File: src/rtl/load_store_unit_if.sv
// Pipeline request/response and memory bus bundle for the load/store unit.
// slave = the unit itself, master = pipeline plus memory side.
interface load_store_unit_if;
  logic        req_valid;
  logic        req_ready;
  logic        store_enable;
  logic [3:0]  mem_write_enable;
  logic [2:0]  func3;
  logic [31:0] addr;
  logic [31:0] wdata;
  logic        rsp_valid;
  logic [31:0] rdata;
  logic        err;
  logic        mem_req;
  logic        mem_we;
  logic [31:0] mem_addr;
  logic [3:0]  mem_be;
  logic [31:0] mem_wdata;
  logic        mem_ack;
  logic [31:0] mem_rdata;

  modport slave (
    input  req_valid, store_enable, mem_write_enable,
    input  func3, addr, wdata, mem_ack, mem_rdata,
    output req_ready, rsp_valid, rdata, err,
    output mem_req, mem_we, mem_addr, mem_be, mem_wdata
  );

  modport master (
    output req_valid, store_enable, mem_write_enable,
    output func3, addr, wdata, mem_ack, mem_rdata,
    input  req_ready, rsp_valid, rdata, err,
    input  mem_req, mem_we, mem_addr, mem_be, mem_wdata
  );
endinterface

File: src/rtl/load_store_unit.sv
// RV32I load/store unit: lane alignment, extension, misalignment checks.
// One outstanding memory access; IDLE -> ACCESS -> RESP.
module load_store_unit (
  input logic             clk,
  input logic             rst,
  load_store_unit_if.slave bus
);

  typedef enum logic [1:0] {
    S_IDLE,
    S_ACCESS,
    S_RESP
  } state_e;

  state_e state_q, state_d;

  logic        we_q;
  logic [1:0]  off_q;
  logic [2:0]  func3_q;
  logic [31:0] addr_q;
  logic [3:0]  be_q;
  logic [31:0] wdata_q;
  logic [31:0] rdata_q, rdata_d;
  logic        err_q;

  logic        accept;
  logic        illegal;
  logic        ack;
  logic [3:0]  be_d;
  logic [31:0] wdata_d;
  logic [31:0] shifted;

  logic        req_ready;
  logic        rsp_valid;
  logic        mem_req;
  logic        mem_we;

  assign accept = (state_q == S_IDLE) && bus.req_valid;
  assign ack    = (state_q == S_ACCESS) && bus.mem_ack;

  always_comb begin
    illegal = 1'b0;
    if (bus.func3[1:0] == 2'b11)
      illegal = 1'b1;
    if (!bus.store_enable &&
        (bus.func3 == 3'b011 ||
         bus.func3 == 3'b110 ||
         bus.func3 == 3'b111))
      illegal = 1'b1;
    if (bus.store_enable && bus.func3[2])
      illegal = 1'b1;
    if (bus.func3[1:0] == 2'b01 && bus.addr[0])
      illegal = 1'b1;
    if (bus.func3[1:0] == 2'b10 &&
        bus.addr[1:0] != 2'b00)
      illegal = 1'b1;
    if (bus.store_enable &&
        bus.mem_write_enable == 4'b0000)
      illegal = 1'b1;
  end

  // Lane placement happens once at accept so the bus stays stable.
  always_comb begin
    be_d    = 4'b0000;
    wdata_d = 32'h0;
    if (bus.store_enable) begin
      be_d    = bus.mem_write_enable << bus.addr[1:0];
      wdata_d = bus.wdata << {bus.addr[1:0], 3'b000};
    end else begin
      unique case (bus.func3[1:0])
        2'b00:   be_d = 4'b0001 << bus.addr[1:0];
        2'b01:   be_d = 4'b0011 << bus.addr[1:0];
        default: be_d = 4'b1111;
      endcase
    end
  end

  always_comb begin
    shifted = bus.mem_rdata >> {off_q, 3'b000};
    rdata_d = 32'h0;
    if (!we_q) begin
      unique case (func3_q)
        3'b000:  rdata_d = {{24{shifted[7]}}, shifted[7:0]};
        3'b001:  rdata_d = {{16{shifted[15]}}, shifted[15:0]};
        3'b100:  rdata_d = {24'h0, shifted[7:0]};
        3'b101:  rdata_d = {16'h0, shifted[15:0]};
        default: rdata_d = shifted;
      endcase
    end
  end

  always_ff @(posedge clk) begin
    if (rst) state_q <= S_IDLE;
    else     state_q <= state_d;
  end

  always_comb begin
    state_d = state_q;
    unique case (state_q)
      S_IDLE:
        if (bus.req_valid)
          state_d = illegal ? S_RESP : S_ACCESS;
      S_ACCESS:
        if (bus.mem_ack) state_d = S_RESP;
      S_RESP:  state_d = S_IDLE;
      default: state_d = S_IDLE;
    endcase
  end

  always_comb begin
    req_ready = 1'b0;
    rsp_valid = 1'b0;
    mem_req   = 1'b0;
    mem_we    = 1'b0;
    unique case (state_q)
      S_IDLE:   req_ready = 1'b1;
      S_ACCESS: begin
        mem_req = 1'b1;
        mem_we  = we_q;
      end
      S_RESP:   rsp_valid = 1'b1;
      default:  ;
    endcase
  end

  always_ff @(posedge clk) begin
    if (rst) begin
      we_q    <= 1'b0;
      off_q   <= 2'b00;
      func3_q <= 3'b000;
      addr_q  <= 32'h0;
      be_q    <= 4'b0000;
      wdata_q <= 32'h0;
      rdata_q <= 32'h0;
      err_q   <= 1'b0;
    end else if (accept) begin
      we_q    <= bus.store_enable;
      off_q   <= bus.addr[1:0];
      func3_q <= bus.func3;
      addr_q  <= {bus.addr[31:2], 2'b00};
      be_q    <= be_d;
      wdata_q <= wdata_d;
      if (illegal) begin
        err_q   <= 1'b1;
        rdata_q <= 32'h0;
      end
    end else if (ack) begin
      err_q   <= 1'b0;
      rdata_q <= rdata_d;
    end
  end

  assign bus.req_ready = req_ready;
  assign bus.rsp_valid = rsp_valid;
  assign bus.rdata     = rdata_q;
  assign bus.err       = err_q;
  assign bus.mem_req   = mem_req;
  assign bus.mem_we    = mem_we;
  assign bus.mem_addr  = addr_q;
  assign bus.mem_be    = be_q;
  assign bus.mem_wdata = wdata_q;

endmodule

File: src/flat_wrapper.sv
// flat-port wrapper written by rule: the top's interface ports become plain ports
module load_store_unit_flat 
  (clk, rst, bus_req_valid, bus_store_enable, bus_mem_write_enable, bus_func3, bus_addr, bus_wdata, bus_mem_ack, bus_mem_rdata, bus_req_ready, bus_rsp_valid, bus_rdata, bus_err, bus_mem_req, bus_mem_we, bus_mem_addr, bus_mem_be, bus_mem_wdata);
  load_store_unit_if bus_i ();
  input logic clk;
  input logic rst;
  input wire logic [$bits(bus_i.req_valid)-1:0] bus_req_valid;
  input wire logic [$bits(bus_i.store_enable)-1:0] bus_store_enable;
  input wire logic [$bits(bus_i.mem_write_enable)-1:0] bus_mem_write_enable;
  input wire logic [$bits(bus_i.func3)-1:0] bus_func3;
  input wire logic [$bits(bus_i.addr)-1:0] bus_addr;
  input wire logic [$bits(bus_i.wdata)-1:0] bus_wdata;
  input wire logic [$bits(bus_i.mem_ack)-1:0] bus_mem_ack;
  input wire logic [$bits(bus_i.mem_rdata)-1:0] bus_mem_rdata;
  output wire logic [$bits(bus_i.req_ready)-1:0] bus_req_ready;
  output wire logic [$bits(bus_i.rsp_valid)-1:0] bus_rsp_valid;
  output wire logic [$bits(bus_i.rdata)-1:0] bus_rdata;
  output wire logic [$bits(bus_i.err)-1:0] bus_err;
  output wire logic [$bits(bus_i.mem_req)-1:0] bus_mem_req;
  output wire logic [$bits(bus_i.mem_we)-1:0] bus_mem_we;
  output wire logic [$bits(bus_i.mem_addr)-1:0] bus_mem_addr;
  output wire logic [$bits(bus_i.mem_be)-1:0] bus_mem_be;
  output wire logic [$bits(bus_i.mem_wdata)-1:0] bus_mem_wdata;
  assign bus_i.req_valid = bus_req_valid;
  assign bus_i.store_enable = bus_store_enable;
  assign bus_i.mem_write_enable = bus_mem_write_enable;
  assign bus_i.func3 = bus_func3;
  assign bus_i.addr = bus_addr;
  assign bus_i.wdata = bus_wdata;
  assign bus_i.mem_ack = bus_mem_ack;
  assign bus_i.mem_rdata = bus_mem_rdata;
  assign bus_req_ready = bus_i.req_ready;
  assign bus_rsp_valid = bus_i.rsp_valid;
  assign bus_rdata = bus_i.rdata;
  assign bus_err = bus_i.err;
  assign bus_mem_req = bus_i.mem_req;
  assign bus_mem_we = bus_i.mem_we;
  assign bus_mem_addr = bus_i.mem_addr;
  assign bus_mem_be = bus_i.mem_be;
  assign bus_mem_wdata = bus_i.mem_wdata;
  load_store_unit u_core (.clk(clk), .rst(rst), .bus(bus_i));
endmodule
File: config.mk
export PLATFORM = ihp-sg13g2
export DESIGN_NAME = load_store_unit_flat
export DESIGN_NICKNAME = d
export VERILOG_FILES = /design/src/rtl/load_store_unit_if.sv /design/src/rtl/load_store_unit.sv /design/src/flat_wrapper.sv
export SDC_FILE = /design/constraint.sdc
export NUM_CORES = 1
export LEC_CHECK = 0
export BUFFER_PORTS_ARGS = -buffer_cell sg13g2_buf_2
export CAP_MARGIN = 20
export CORE_MARGIN = 22
export CORE_UTILIZATION = 53
export DETAILED_ROUTE_END_ITERATION = 10
export GPL_ROUTABILITY_DRIVEN = 0
export GPL_TIMING_DRIVEN = 0
export PLACE_DENSITY = 0.88
export SKIP_CTS_REPAIR_TIMING = 1
export SLEW_MARGIN = 20
export SYNTH_ARGS = -nofsm -noshare
export SYNTH_HDL_FRONTEND = slang
export SYNTH_SLANG_ARGS = --single-unit
File: constraint.sdc
create_clock -name clk -period 1.7 [get_ports clk]
set_clock_uncertainty 0.1 [all_clocks]
set_input_delay 0.17 -clock clk [delete_from_list [all_inputs] [get_ports clk]]
set_output_delay 0.17 -clock clk [all_outputs]
set_load 0.05 [all_outputs]
==> run metrics <==
Slew Viols, Final=0; Netlist cell types=30; pwr/cell area=453 mW/mm²; setup TNS=0 ns; max-fanout violation count=1; Setup WS pre-CTS=-0.245 ns; clk buf depth=2; Final Worst Setup Slack=0.0541 ns; crit-path max FO=8; slew margin rel.=85.6%; WL per Instance=29.5 µm; initial antenna violation count=0; clk slew on worst S/H paths=0.03 ns; Final period util=96.8%; startpoint types=register; Row Count=36; YS warnings=1; die width=184 µm; Switching Power=1360 µW; count leader, synth=nand2_1; Synth Instances=636; Crit path arrival time=1.70 ns; placed cell count=994; Total GRT Usage=11.4%; CTS H-Tree Depth=4; Final ANT Viol Nets=0; WL final=31100 µm; DR vias/cell=5.87; initial drt markers=442; Synth Flop Type=dfrbpq_1; status=complete, but fails checks; area grow syn2layout=42.4%; failing checks=negative hold slack, max-fanout violations; Worst Max-Slew Pin Slew=0.362 ns; Pleak=0.387 µW; Max IR drop VDD=35000 µV; sequential-to-total area share from yosys stat=50.6%; final instance area=0.0148 mm²; sequential share of power=53.3%; mapped cell area=0.0104 mm²; Antenna Cells=0; DRC=0; Final setup viols=0; top post-synthesis cells by count=116 x nand2_1, 107 x dfrbpq_1, 84 x a21oi_1; DP Area=0.0133 mm²; Clk Latency, worst-skew pair=0.29 ns; Sw Ratio=20.4%; CTS Buf Count=17; critical path endpoint category=register; min Tclk post-route=1.65 ns; IO buf count=205; core area=0.0190 mm²; Area contributors post-synth=dfrbpq_1 51%, nand2_1 8.1%, a21oi_1 7.4%; die boundary height=184 µm; Hold Crit Class=primary input to register; Synth top area share=50.6%; Final Hold Vio Count=1; Post-Syn Area per Cell=16.3 µm²; dominant cell type by area after synthesis=dfrbpq_1; Pint=5320 µW; total grt overflow=0; Initial Utilization=54.5%; largest net degree at the start of global routing=17; first-pass GRT wire length=42600 µm; Post-DP HPWL=23800 µm; share of layout cells above drive strength 1=25.5%; # IOs=213; WHS=-0.0100 ns; critical path class=register to register; Max-Cap Viols=0; Yosys reg bits=107; Clk pwr share=32.2%; die footprint=0.0338 mm²; clk sinks=107; Final nets=1159; drt pass-1 iters=5; Tap Count=0; vias=6192; Non-Filler Instances=1054; CTS tree=done; Max Freq=608 MHz; Critical Path RT=1.76 ns; clock root buffer=buf_8; Comb pwr share=14.5%; vias in the first global route=5786
cell families (layout without fill, tap and decap cells):
kind of cell / after synthesis / in the layout / share of synthesized area [%]
AOI/OAI and AO/OA: 187 / 187 / 18.3
muxes: 37 / 37 / 6.67
buffers and inverters: 67 / 378 / 5.94
DFF: 107 / 107 / 50.6
other: 2 / 109 / 0.140
and+or+nand+nor: 236 / 236 / 18.3
final timing paths:
kind	start	to	slack (ns)	depth (start not counted)
setup reg to reg	u_core.state_q[1]	u_core.bus.mem_addr[23]	0.05	10
setup / recovery	u_core.state_q[1]	u_core.bus.mem_addr[23]	0.05	10
hold / removal	bus_wdata[1]	u_core.bus.mem_wdata[1]	-0.01	3
hold reg to reg	u_core.bus.err	u_core.bus.err	0.19	2
worst max-delay path, cell delays in order, from the launching register on:
cell,delay [ns]
dfrbpq_1,0.18
buf_4,0.09
buf_2,0.12
nand2b_2,0.11
buf_4,0.10
buf_2,0.09
buf_1,0.17
buf_2,0.14
buf_1,0.19
nand2_1,0.11
a21oi_1,0.11
through the flow:
step | hold slack, ns | util (%) | power, µW
floorplan | 0.176 | - | 4140
global placement | 0.172 | 68.4 | 4410
detailed placement | 0.182 | 70.1 | 4470
CTS | -0.0737 | 74.2 | 6620
global route | -0.00678 | 77.6 | 6870
finish | -0.0100 | 77.6 | 6690
state kept, by name, summed over array words and instances (netlist names):
signal / count
u_core.bus.mem_wdata: 32
u_core.bus.rdata: 32
u_core.bus.mem_addr: 30
u_core.bus.mem_be: 4
u_core.func3_q: 3
u_core.off_q: 2
u_core.state_q: 2
u_core.bus.err: 1
u_core.we_q: 1
power by group through the flow:
| stage | combinational [µW] | sequential [µW] | clock, µW |
|---|---|---|---|
| after floorplan | 410 | 3730 | 0 |
| after CTS | 882 | 3570 | 2180 |
| after global routing | 1030 | 3570 | 2260 |
| after global placement | 818 | 3590 | 0 |
| final | 968 | 3570 | 2150 |
| after detailed placement | 873 | 3600 | 0 |
final cells by class:
class                   instances  area [µm²]
flip-flops and latches        107        5240
clock buffers                  17         749
tie cells                     109         791
multi-input cells             460        4490
inverters                       6        34.5
fillers                       761        4260
clock inverters                 5        27.2
repair buffers                289        2840
plain buffers                  61         581
cells in the final DEF (no fill, tap or decap):
master	count
nor2_1	50
a22oi_1	34
nor2b_1	23
dfrbpq_1	107
buf_1	66
tiehi	107
and2_1	11
a21oi_1	84
or2_1	1
nor4_2	2
nand2b_2	1
mux4_1	1
a221oi_1	4
o21ai_1	32
nor2_2	1
nor2b_2	1
buf_16	16
mux2_1	36
buf_8	3
inv_2	1
nor3_1	14
buf_4	11
nand3_1	8
nand3b_1	1
nand2b_1	4
a21o_1	33
inv_1	10
buf_2	233
tielo	2
or4_1	3
dlygate4sd3_1	38
nand2_1	116
routing by layer:
layer,global-route usage (%),vias up,routed length [µm]
Metal3,16.9,323,12700
Metal4,0.187,2,2290
Metal2,30.1,2882,16000
Metal5,0,-,24
Metal1,-,2985,-
No activity file was read; power rests on OpenSTA's default activity.
